==> src/rtl/lstm_h_writeback_pkg.sv <==
// rtl/lstm_h_writeback_pkg.sv - shared LSTM types and default widths
//
// Purpose: shared LSTM package. It holds the LSTM packet typedef, the
// write-back FSM state enum and the default h/c widths.
// Configuration: defines the H_NUM macro (node count, default 4) when the
// build does not supply one.
// Ports: none (package).

`ifndef H_NUM
`define H_NUM 4
`endif

package lstm_h_writeback_pkg;

  localparam int DEF_DW = 16;
  localparam int DEF_OW = 8;

  typedef struct packed {
    logic [DEF_DW-1:0] data;
    logic [7:0]        node;
    logic              last;
  } lstm_pkt_t;

  typedef enum logic [0:0] {
    IDLE  = 1'b0,
    DRAIN = 1'b1
  } wb_state_t;

endpackage

==> src/rtl/lstm_sat_trunc.sv <==
// rtl/lstm_sat_trunc.sv - signed DW to OW narrowing (saturate or wrap)
//
// Purpose: narrows one signed fixed-point h element for streaming.
// Configuration: LSTM_WB_SAT_EN defined -> clamp to [-2^(OW-1), 2^(OW-1)-1];
// undefined -> keep the low OW bits (two's-complement wrap).
// Ports:
//   value  - signed DW-bit input element
//   result - signed OW-bit converted element
// DW must be greater than OW.

module lstm_sat_trunc #(
  parameter int DW = 16,
  parameter int OW = 8
) (
  input  logic [DW-1:0] value,
  output logic [OW-1:0] result
);

`ifdef LSTM_WB_SAT_EN
  localparam logic signed [DW-1:0] MAX_V = {{(DW-OW+1){1'b0}}, {(OW-1){1'b1}}};
  localparam logic signed [DW-1:0] MIN_V = {{(DW-OW+1){1'b1}}, {(OW-1){1'b0}}};

  logic signed [DW-1:0] value_s;
  assign value_s = value;

  always_comb begin
    result = value_s[OW-1:0];
    if (value_s > MAX_V) begin
      result = MAX_V[OW-1:0];
    end else if (value_s < MIN_V) begin
      result = MIN_V[OW-1:0];
    end
  end
`else
  // Upper bits are intentionally discarded in wrap mode.
  logic unused_hi;
  assign unused_hi = ^value[DW-1:OW];
  assign result    = value[OW-1:0];
`endif

endmodule

==> src/rtl/lstm_h_writeback.sv <==
// rtl/lstm_h_writeback.sv - LSTM hidden-state capture, feedback and stream-out
//
// Purpose: captures one timestep of node outputs, feeds h/c back at full
// width as the recurrent state, and streams the h vector out one narrowed
// element per handshake.
// Configuration: LSTM_WB_SAT_EN selects saturating narrowing (see
// lstm_sat_trunc); the default build wraps.
// Ports:
//   clock, reset         - rising-edge clock, synchronous active-low reset
//   seq_start            - new sequence: zero recu_h/recu_c/step_cnt
//   cap_valid, cap_ready - capture handshake for h_in/c_in
//   h_in, c_in           - node i at bits [i*DW +: DW]
//   recu_h, recu_c       - registered recurrent state (full DW)
//   out_data/out_valid/out_ready/out_last - element stream, last = node H_NUM-1
//   step_cnt             - timesteps captured since seq_start (wraps)

module lstm_h_writeback
  import lstm_h_writeback_pkg::*;
#(
  parameter int H_NUM = `H_NUM,
  parameter int DW    = DEF_DW,
  parameter int OW    = DEF_OW
) (
  input  logic                clock,
  input  logic                reset,
  input  logic                seq_start,
  input  logic                cap_valid,
  output logic                cap_ready,
  input  logic [H_NUM*DW-1:0] h_in,
  input  logic [H_NUM*DW-1:0] c_in,
  output logic [H_NUM*DW-1:0] recu_h,
  output logic [H_NUM*DW-1:0] recu_c,
  output logic [OW-1:0]       out_data,
  output logic                out_valid,
  input  logic                out_ready,
  output logic                out_last,
  output logic [15:0]         step_cnt
);

  localparam int             IW       = (H_NUM > 1) ? $clog2(H_NUM) : 1;
  localparam logic [IW-1:0]  LAST_IDX = IW'(H_NUM - 1);

  wb_state_t            state_q, state_d;
  logic [IW-1:0]        idx_q;
  logic [H_NUM*DW-1:0]  buf_q;
  logic [H_NUM*DW-1:0]  recu_h_q, recu_c_q;
  logic [15:0]          step_q;
  logic                 capture, xfer;
  logic [DW-1:0]        elem;

  always_ff @(posedge clock) begin
    if (!reset) begin
      state_q <= IDLE;
    end else begin
      state_q <= state_d;
    end
  end

  always_comb begin
    state_d   = state_q;
    cap_ready = 1'b0;
    out_valid = 1'b0;
    out_last  = 1'b0;
    capture   = 1'b0;
    xfer      = 1'b0;
    case (state_q)
      IDLE: begin
        cap_ready = 1'b1;
        if (cap_valid) begin
          capture = 1'b1;
          state_d = DRAIN;
        end
      end
      DRAIN: begin
        out_valid = 1'b1;
        out_last  = (idx_q == LAST_IDX);
        xfer      = out_ready;
        if (out_ready && out_last) begin
          state_d = IDLE;
        end
      end
      default: state_d = IDLE;
    endcase
  end

  // The stream buffer is separate from recu_* so that seq_start can clear
  // the recurrent state without disturbing a drain already in progress.
  always_ff @(posedge clock) begin
    if (!reset) begin
      idx_q    <= '0;
      buf_q    <= '0;
      recu_h_q <= '0;
      recu_c_q <= '0;
      step_q   <= '0;
    end else begin
      if (capture) begin
        buf_q    <= h_in;
        recu_h_q <= h_in;
        recu_c_q <= c_in;
        idx_q    <= '0;
      end else if (xfer) begin
        idx_q <= idx_q + IW'(1);
      end

      // A capture coinciding with seq_start counts as step 1 of the new sequence.
      if (capture && seq_start) begin
        step_q <= 16'd1;
      end else if (seq_start) begin
        recu_h_q <= '0;
        recu_c_q <= '0;
        step_q   <= '0;
      end else if (capture) begin
        step_q <= step_q + 16'd1;
      end
    end
  end

  assign elem = buf_q[idx_q*DW +: DW];

  lstm_sat_trunc #(
    .DW (DW),
    .OW (OW)
  ) u_conv (
    .value  (elem),
    .result (out_data)
  );

  assign recu_h   = recu_h_q;
  assign recu_c   = recu_c_q;
  assign step_cnt = step_q;

endmodule

==> config.mk <==
export PLATFORM = ihp-sg13g2
export DESIGN_NAME = lstm_h_writeback
export DESIGN_NICKNAME = d
export VERILOG_FILES = /design/src/rtl/lstm_h_writeback_pkg.sv /design/src/rtl/lstm_sat_trunc.sv /design/src/rtl/lstm_h_writeback.sv
export SDC_FILE = /design/constraint.sdc
export NUM_CORES = 1
export LEC_CHECK = 0
export BUFFER_PORTS_ARGS = -buffer_cell sg13g2_buf_4
export CORE_MARGIN = 20
export CORE_UTILIZATION = 55
export CTS_CLUSTER_DIAMETER = 40
export DETAILED_ROUTE_END_ITERATION = 12
export GPL_ROUTABILITY_DRIVEN = 0
export PLACE_DENSITY_LB_ADDON = 0.15
export SETUP_SLACK_MARGIN = 0.2
export SYNTH_ARGS = -nofsm -noshare
export SYNTH_HDL_FRONTEND = slang
export SYNTH_HIERARCHICAL = 1
export SYNTH_SLANG_ARGS = --single-unit
==> constraint.sdc <==
create_clock -name clock -period 2.53 [get_ports clock]
set_clock_uncertainty 0.2 [all_clocks]
set_input_delay 0.1265 -clock clock [delete_from_list [all_inputs] [get_ports clock]]
set_output_delay 0.1265 -clock clock [all_outputs]
set_load 0.02 [all_outputs]
Word-level counts from Yosys, hierarchy flattened

Index checks and enable logic that the tools add are counted.

Register bits after elaboration: 211
Bits of input ports: 133

Muxes and demuxes: 17
Shift operators: 1
Add/sub/neg operators: 2
Reductions and logical operators: 5
Eq/ne operators: 1
Bitwise gates (word level): 2

Operator list:

| cell                                                             | number |
|---|---|
| 64-bit two-way mux                                               | 6 |
| 64-bit by 7-bit indexed part select with 8-bit output            | 1 |
| 16-bit by 1-bit adder with 16-bit output (second input constant) | 1 |
| 1-bit two-way mux                                                | 10 |
| 3-bit nonzero test                                               | 1 |
| 3-bit OR reduction                                               | 1 |
| 2-bit by 1-bit adder with 2-bit output (second input constant)   | 1 |
| 2-bit == test (second input constant)                            | 1 |
| 1-bit logical AND                                                | 2 |
| 1-bit NOT                                                        | 2 |
| 1-bit case mux with 2 select lines                               | 1 |
| 2-bit OR reduction                                               | 1 |

Longest topological paths before layout

Gate-level depths: netlist (run 1).

Depth after elaboration: 5
Depth in mapped cells: 8
Depth with buffers taken out: 4

Hierarchy

Netlist (run 1), hierarchy kept.

Modules (own cells, without submodules):

| module           | sequential area each (sq um) | area an instance (sq um) | cells an instance | times used |
|---|---|---|---|---|
| lstm_h_writeback | 10336.6                      | 17160.0                  | 902               | 1 |
| lstm_sat_trunc   | 0.0                          | 58.1                     | 8                 | 1 |

Least setup slack after synthesis (run 1)

No wires, ideal clock.

Path type: reg2reg
Start: register step_q[1] (netlist: step_cnt[1])
End: register step_q[14] (netlist: step_cnt[14])
Path buffers: 2
Setup slack: 1308 ps
Arrival time: 895 ps
Stages on the path, launching flop included: 7
Required time: 2203 ps
Cells stage by stage: dfrbpq_1 > and3_1 > buf_2 > nand3_1 > buf_4 > or4_1 > a21oi_1

Cells in the longest elaborated chain, start to end: 1

Ends and longest elaborated chain:

| item                                     | RTL line                | text |
|---|---|---|
| start, declared                          | lstm_h_writeback.sv:47  | `logic [15:0] step_q;` |
| start signal, assigned                   | lstm_h_writeback.sv:113 | `step_q <= step_q + 16'd1;` |
| 16-bit by 1-bit adder with 16-bit output | lstm_h_writeback.sv:113 |  |

Every way passes these cells.
A chain may end at the register's enable or synchronous reset.

Final worst setup path (run 1)

Start: input cap_valid
End: register recu_c_q[48] (netlist: recu_c[48])

Cells in the longest elaborated chain, start to end: 5
Elaborated cells on any way between the ends: 6

Ends and longest elaborated chain:

| item                 | RTL line                | text |
|---|---|---|
| start, declared      | lstm_h_writeback.sv:27  | `input logic cap_valid,` |
| 1-bit two-way mux *  | lstm_h_writeback.sv:69  | `if (cap_valid) begin` |
| 1-bit two-way mux *  | lstm_h_writeback.sv:66  | `case (state_q)` |
| 64-bit two-way mux   | lstm_h_writeback.sv:96  | `if (capture) begin` |
| 64-bit two-way mux   | lstm_h_writeback.sv:108 | `end else if (seq_start) begin` |
| 64-bit two-way mux * | lstm_h_writeback.sv:106 | `if (capture && seq_start) begin` |
| end signal, assigned | lstm_h_writeback.sv:99  | `recu_c_q <= c_in;` |
| end, declared        | lstm_h_writeback.sv:46  | `logic [H_NUM*DW-1:0] recu_h_q, recu_c_q;` |

Mark *: on every way between the ends. The rest lies on a longest branch, timed or not.

==> results of run 1 <==
-- power groups by stage --
stage / combinational (mW) / clock [mW] / sequential [mW]
after floorplan: 0.249 / 0 / 4.09
after global placement: 0.561 / 0 / 4.05
after detailed placement: 0.569 / 0 / 4.06
after CTS: 0.724 / 2.83 / 4.03
after global routing: 0.820 / 3.00 / 4.04
final: 0.775 / 2.90 / 4.03
-- how the worst max path moves through the flow --
| stage | from | to | slack (ns) | cells after the start |
|---|---|---|---|---|
| global placement | seq_start | recu_h[8] | 0.93 | 8 |
| CTS | cap_valid | recu_c[47] | 0.60 | 10 |
| finish | cap_valid | recu_c[48] | 0.43 | 10 |
| global route | state_q | recu_c[47] | 0.33 | 8 |
| detailed placement | state_q | recu_h[44] | 0.88 | 6 |
| floorplan | step_cnt[1] | step_cnt[14] | 1.31 | 6 |
-- registers in the layout, summed over array words and instances (netlist names) --
signal    cells
recu_c       64
recu_h       64
state_q       1
idx_q         2
buf_q        32
step_cnt     16
-- worst min-delay path: stages (launching register included) --
cell and delay [ns]:
dfrbpq_1 0.18, nand2_1 0.03, a21oi_1 0.05
-- through the flow --
stage / area [sq um] / instances / total power [mW]
after floorplan: 15900 / 953 / 4.34
after global placement: 19700 / 1235 / 4.62
after detailed placement: 19700 / 1235 / 4.63
final: 23700 / 1448 / 7.71
after CTS: 23700 / 1448 / 7.58
after global routing: 23700 / 1448 / 7.86
-- placed cells by master, fill, tap and decap left out, drive strengths merged --
cell	n
nor2b	3
buf	417
and2	5
a21oi	103
or4	1
mux2	2
inv	85
or3	2
or2	1
o21ai	7
and4	3
a21o	1
nor3	1
xnor2	7
nand2	127
xor2	3
dfrbpq	179
nor2	15
nand4	5
nor4	2
dlygate4sd3	151
nand3	6
nand2b	2
tiehi	179
nand3b	65
mux4	8
a22oi	65
and3	3
-- cell type report --
| class | count | area (sq um) |
|---|---|---|
| fillers | 561 | 2060 |
| tie cells | 179 | 1300 |
| repair buffers | 519 | 7220 |
| inverters | 72 | 392 |
| clock buffers | 49 | 1500 |
| multi-input cells | 437 | 4440 |
| clock inverters | 13 | 70.8 |
| flip-flops and latches | 179 | 8770 |
-- layer usage --
metal / wire length (um) / track usage [%]
Metal2: 26400 / 42.8
Metal3: 19000 / 21.1
Metal4: 3780 / 1.37
Metal5: 51 / 0
==> reports/metrics.cfg, run 1 <==
[worst_setup_path]
r2r_cells = 8
path_buf_inv = 7
crit_type = input port to register
rrSetupSlack_ns = 0.44
cp.required_ns = 2.58
cp.arrival_ns = 2.16
cpMostUsedCell = buf_1
r2r-end = recu_c[48]
worst_setup_path_end_kind = register
critPathTopFamily = buffers and inverters
crit_path_start_kind = input port
path_cells = dlygate4sd3_1 -> buf_4 -> nor2b_2 -> buf_1 -> buf_1 -> buf_1 -> buf_1 -> nand2_1 -> a21oi_1 -> dlygate4sd3_1
cpPeakStageDelay_ns = 0.40
reg2reg_from = state_q
path_max_fanout = 8
crit_path_top_delay_cell = dlygate4sd3_1

[min_path]
hp-start = buf_q[18]
holdCritPathClass = register to register
holdPathEnd = buf_q[18]
hold_depth = 2

[clocking]
clk_pin_slew_ns = 0.03
cts_tree = done
cts_setup_buffers = 0
clock-sinks = 179
cts-resized-gates = 0
cts_buffers = 49
hold_buffers = 151
htreeDepth = 5
root_buffer = buf_8
max-clock-path-buffers = 3
clock_latency_ns = 0.38

[floorplan]
die-area_sq_um = 41200
die_w_um = 203
core_sq_um = 25800
tapCellCount = 0
start_util_pct = 56.6
rows = 42
io_pins = 288
fp.dieH_um = 203

[run_status]
violations = fanout limit
status = complete, but fails checks

[drt]
post-route-drc-count = 0
first_iter_violations = 766
drtAntennaViolNets = 0
vias_per_cell = 6.05
firstDrtPassIters = 5
detail_route.wl_per_cell_um = 34.0
vias = 8756
drt_wl_total_mm = 49.3

[timing]
finalHoldViolCount = 0
worst_slew_pin_slew_ns = 0.359
setup_ws_ns = 0.426
min_period_ns = 2.10
fin_hold_ws_ns = 0.0984
slew_viol_final = 0
setup_violations = 0
post-route-period-util_pct = 83.2
max_freq_ghz = 0.475
drv_fanout = 1
rsz0062_at_grt = no
relSlewSlack_pct = 85.7
setup_tns_ns = 0

[global_route]
grt_pass1_wl_mm = 72.3
grt.total_usage_pct = 15.7
antenna_found_initial = 0
grt_max_degree = 17
grt_pass1_vias = 8713
overflow = 0

[place]
io_buffers = 287
hpwl_mm = 28.5
pre_cts_ws_ns = 0.883

[cells_and_area]
syn_to_final_growth_pct = 62.4
drive_gt1_share_pct = 23.5
antennaDiodeCount = 0
final_nets = 1570
fin_util_pct = 92.0

[power_and_ir_drop]
switchingPower_mw = 1.43
leakage_nw = 414
power.density_nw_per_um2 = 325
switching_share_pct = 18.6
cell_internal_pwr_mw = 6.28
clkPwrFrac_pct = 37.6
pwr-share-seq_pct = 52.3
peakVddDrop_mv = 9.90
p_comb_share_pct = 10.0

[yosys]
yosysWarnings = 4
synthesis.area_sq_um = 14600
syn_inst = 775
syn_area_per_cell_sq_um = 18.8

[run]
maxCapViolations = 0

Power figures use the tool's default switching activity.
==> inputs of run 2 (changes only) <==
--- a/config.mk
+++ b/config.mk
@@ -7,7 +7,7 @@
 export LEC_CHECK = 0
 export BUFFER_PORTS_ARGS = -buffer_cell sg13g2_buf_4
 export CORE_MARGIN = 20
-export CORE_UTILIZATION = 55
+export CORE_UTILIZATION = 49
 export CTS_CLUSTER_DIAMETER = 40
 export DETAILED_ROUTE_END_ITERATION = 12
 export GPL_ROUTABILITY_DRIVEN = 0
==> constraint.sdc (replaced) <==
create_clock -name clock -period 1.74 [get_ports clock]
set_clock_uncertainty 0.2 [all_clocks]
set_input_delay 0.087 -clock clock [delete_from_list [all_inputs] [get_ports clock]]
set_output_delay 0.087 -clock clock [all_outputs]
set_load 0.02 [all_outputs]
==> reports/metrics.cfg, run 2 (same netlist as run 1, synthesis figures left out) <==
[worst_setup_path]
r2r_cells = 7  ; was 8
reg2reg_from = state_q  ; unchanged
path_buf_inv = 4  ; was 7
crit_path_top_delay_cell = dfrbpq_1  ; was dlygate4sd3_1
cp.required_ns = 1.79  ; was 2.58 ns
path_cells = nor2b_2 -> nor2_2 -> buf_8 -> buf_2 -> buf_1 -> a22oi_1 -> inv_1  ; was dlygate4sd3_1 -> buf_4 -> nor2b_2 -> buf_1 -> buf_1 -> buf_1 -> buf_1 -> nand2_1 -> a21oi_1 -> dlygate4sd3_1
r2r-end = recu_h[28]  ; was recu_c[48]
worst_setup_path_end_kind = register  ; unchanged
critPathTopFamily = buffers and inverters  ; unchanged
cpPeakStageDelay_ns = 0.27  ; was 0.40 ns
path_max_fanout = 8  ; unchanged
crit_path_start_kind = register  ; was input port
rrSetupSlack_ns = 0.28  ; was 0.44 ns
crit_type = register to register  ; was input port to register
cp.arrival_ns = 1.50  ; was 2.16 ns

[place]
pre_cts_ws_ns = 0.204  ; was 0.883 ns
io_buffers = 287  ; unchanged
hpwl_mm = 28.9  ; was 28.5 mm
place_inst = 1241  ; was 1235

[clocking]
cts_buffers = 49  ; unchanged
clk_pin_slew_ns = 0.03  ; about the same
clock_latency_ns = 0.37  ; was 0.38 ns
clock-sinks = 179  ; unchanged
htreeDepth = 5  ; unchanged
max-clock-path-buffers = 3  ; unchanged
cts_tree = done  ; unchanged
root_buffer = buf_8  ; unchanged

[power_and_ir_drop]
peakVddDrop_mv = 15.5  ; was 9.90 mV
power.density_nw_per_um2 = 467  ; was 325 nW/um^2
fin_total_pwr_mw = 11.0  ; was 7.71 mW
leakage_nw = 566  ; was 414 nW

[timing]
min_period_ns = 1.46
worst_slew_pin_slew_ns = 0.302  ; was 0.359 ns
drv_fanout = 1  ; unchanged
setup_ws_ns = 0.284  ; was 0.426 ns
max_freq_ghz = 0.687
setup_violations = 0  ; unchanged
post-route-period-util_pct = 83.7
fin_hold_ws_ns = 0.0689  ; was 0.0984 ns
rsz0062_at_grt = yes  ; was no
finalHoldViolCount = 0  ; unchanged
setup_tns_ns = 0  ; unchanged
relSlewSlack_pct = 88.0  ; was 85.7%
slew_viol_final = 0  ; unchanged

[min_path]
hp-start = c_in[58]  ; was buf_q[18]
hold_depth = 4  ; was 2
holdPathEnd = recu_c[58]  ; was buf_q[18]
holdCritPathClass = input port to register  ; was register to register

[global_route]
overflow = 0  ; unchanged
grt_max_degree = 17  ; unchanged
grt_pass1_wl_mm = 60.4  ; was 72.3 mm
grt.total_usage_pct = 11.9  ; was 15.7%
antenna_found_initial = 0  ; unchanged
grt_pass1_vias = 7971  ; was 8713

[cells_and_area]
antennaDiodeCount = 0  ; unchanged
layout.cells.non_filler = 1440  ; was 1448
final_nets = 1562  ; was 1570
final_common_cell = buf_4  ; unchanged
n_fill_cell = 982  ; was 561
regArea_sq_um = 8770  ; unchanged
final_cell_mix = buf_4 (287), dfrbpq_1 (179), tiehi (179)  ; unchanged
drive_gt1_share_pct = 24.8  ; was 23.5%
syn_to_final_growth_pct = 61.5  ; was 62.4%
multi_input_area_sq_um = 4450  ; was 4440 sq um

[drt]
firstDrtPassIters = 4  ; was 5
wl_metal3_mm = 16.7  ; was 19.0 mm
drt-metal2-wl_mm = 22.5  ; was 26.4 mm
post-route-drc-count = 0  ; unchanged
first_iter_violations = 344  ; was 766
routed-wl-metal4_mm = 1.30  ; was 3.78 mm
drtAntennaViolNets = 0  ; unchanged
detail_route.wl_per_cell_um = 28.2  ; was 34.0 um
vias = 7589  ; was 8756
vias_per_cell = 5.27  ; was 6.05
drt_wl_total_mm = 40.5  ; was 49.3 mm

[floorplan]
start_util_pct = 50.9  ; was 56.6%
core_sq_um = 28700  ; was 25800 sq um
io_pins = 288  ; unchanged
rows = 44  ; was 42
fp.dieH_um = 213  ; was 203 um
die_w_um = 213  ; was 203 um
die-area_sq_um = 45200  ; was 41200 sq um
tapCellCount = 0  ; unchanged

[run]
maxCapViolations = 0  ; unchanged

[run_status]
violations = fanout limit  ; unchanged
status = complete, but fails checks  ; unchanged

==> run 2: cell types whose count changed in the layout (fill, tap and decap cells not counted), moves of 2 or more <==
cell | previous run | this run
dlygate4sd3_1 | 151 | 135
buf_2 | 2 | 15
buf_1 | 79 | 72
buf_8 | 33 | 35
==> run 2: metal layers <==
metal   vias up  track usage, %  part of all wire, %
Metal1     3893               -                    -
Metal2     3534            31.8                   55
Metal3      160            17.1                   41
Metal4        2           0.365                  3.2
Metal5        -               0               0.0074
==> run 2: worst max-delay path by stage <==
stage	from	depth (start not counted)	end	slack [ns]
3_5_place_dp	state_q	6	recu_h[58]	0.20
3_3_place_gp	state_q	6	recu_c[44]	0.29
6_report	state_q	7	recu_h[28]	0.28
5_1_grt	state_q	7	recu_h[28]	0.18
4_1_cts	idx_q[0]	3	out_data[4]	0.22
2_1_floorplan	step_cnt[1]	6	step_cnt[14]	0.52
==> run 2: what timing repair did <==
item | CTS | global route
hold buffers | 135 | 0
setup endpoints to repair | 11 | 94
resized for setup | 2 | 11
setup buffers | 0 | 2
endpoints found under the hold margin | 169 | 0
==> run 2: area by class of cell <==
| class | instances | area share, % |
|---|---|---|
| multi-input cells | 437 | 18.9 |
| clock buffers | 49 | 6.39 |
| tie cells | 179 | 5.51 |
| clock inverters | 13 | 0.300 |
| inverters | 72 | 1.66 |
| repair buffers | 511 | 30.0 |
| flip-flops and latches | 179 | 37.2 |
==> run 2: worst register-to-register path, stage delays in order, from the launching register on <==
cell and delay [ns]:
dfrbpq_1 0.27, nor2b_2 0.12, nor2_2 0.12, buf_8 0.11, buf_2 0.13, buf_1 0.21, a22oi_1 0.12, inv_1 0.06
==> run 2: through the flow <==
stage                     util [%]  area (sq um)
after floorplan                  -         15900
after global placement        68.8         19700
after detailed placement      68.8         19700
after CTS                     82.0         23500
after global routing          82.2         23600
final                         82.2         23600
==> run 2: power breakdown <==
| group | switching [mW] | internal [mW] |
|---|---|---|
| sequential | 0.0734 | 5.78 |
| combinational | 0.484 | 0.585 |
| clock | 1.33 | 2.75 |
| total | 1.89 | 9.12 |
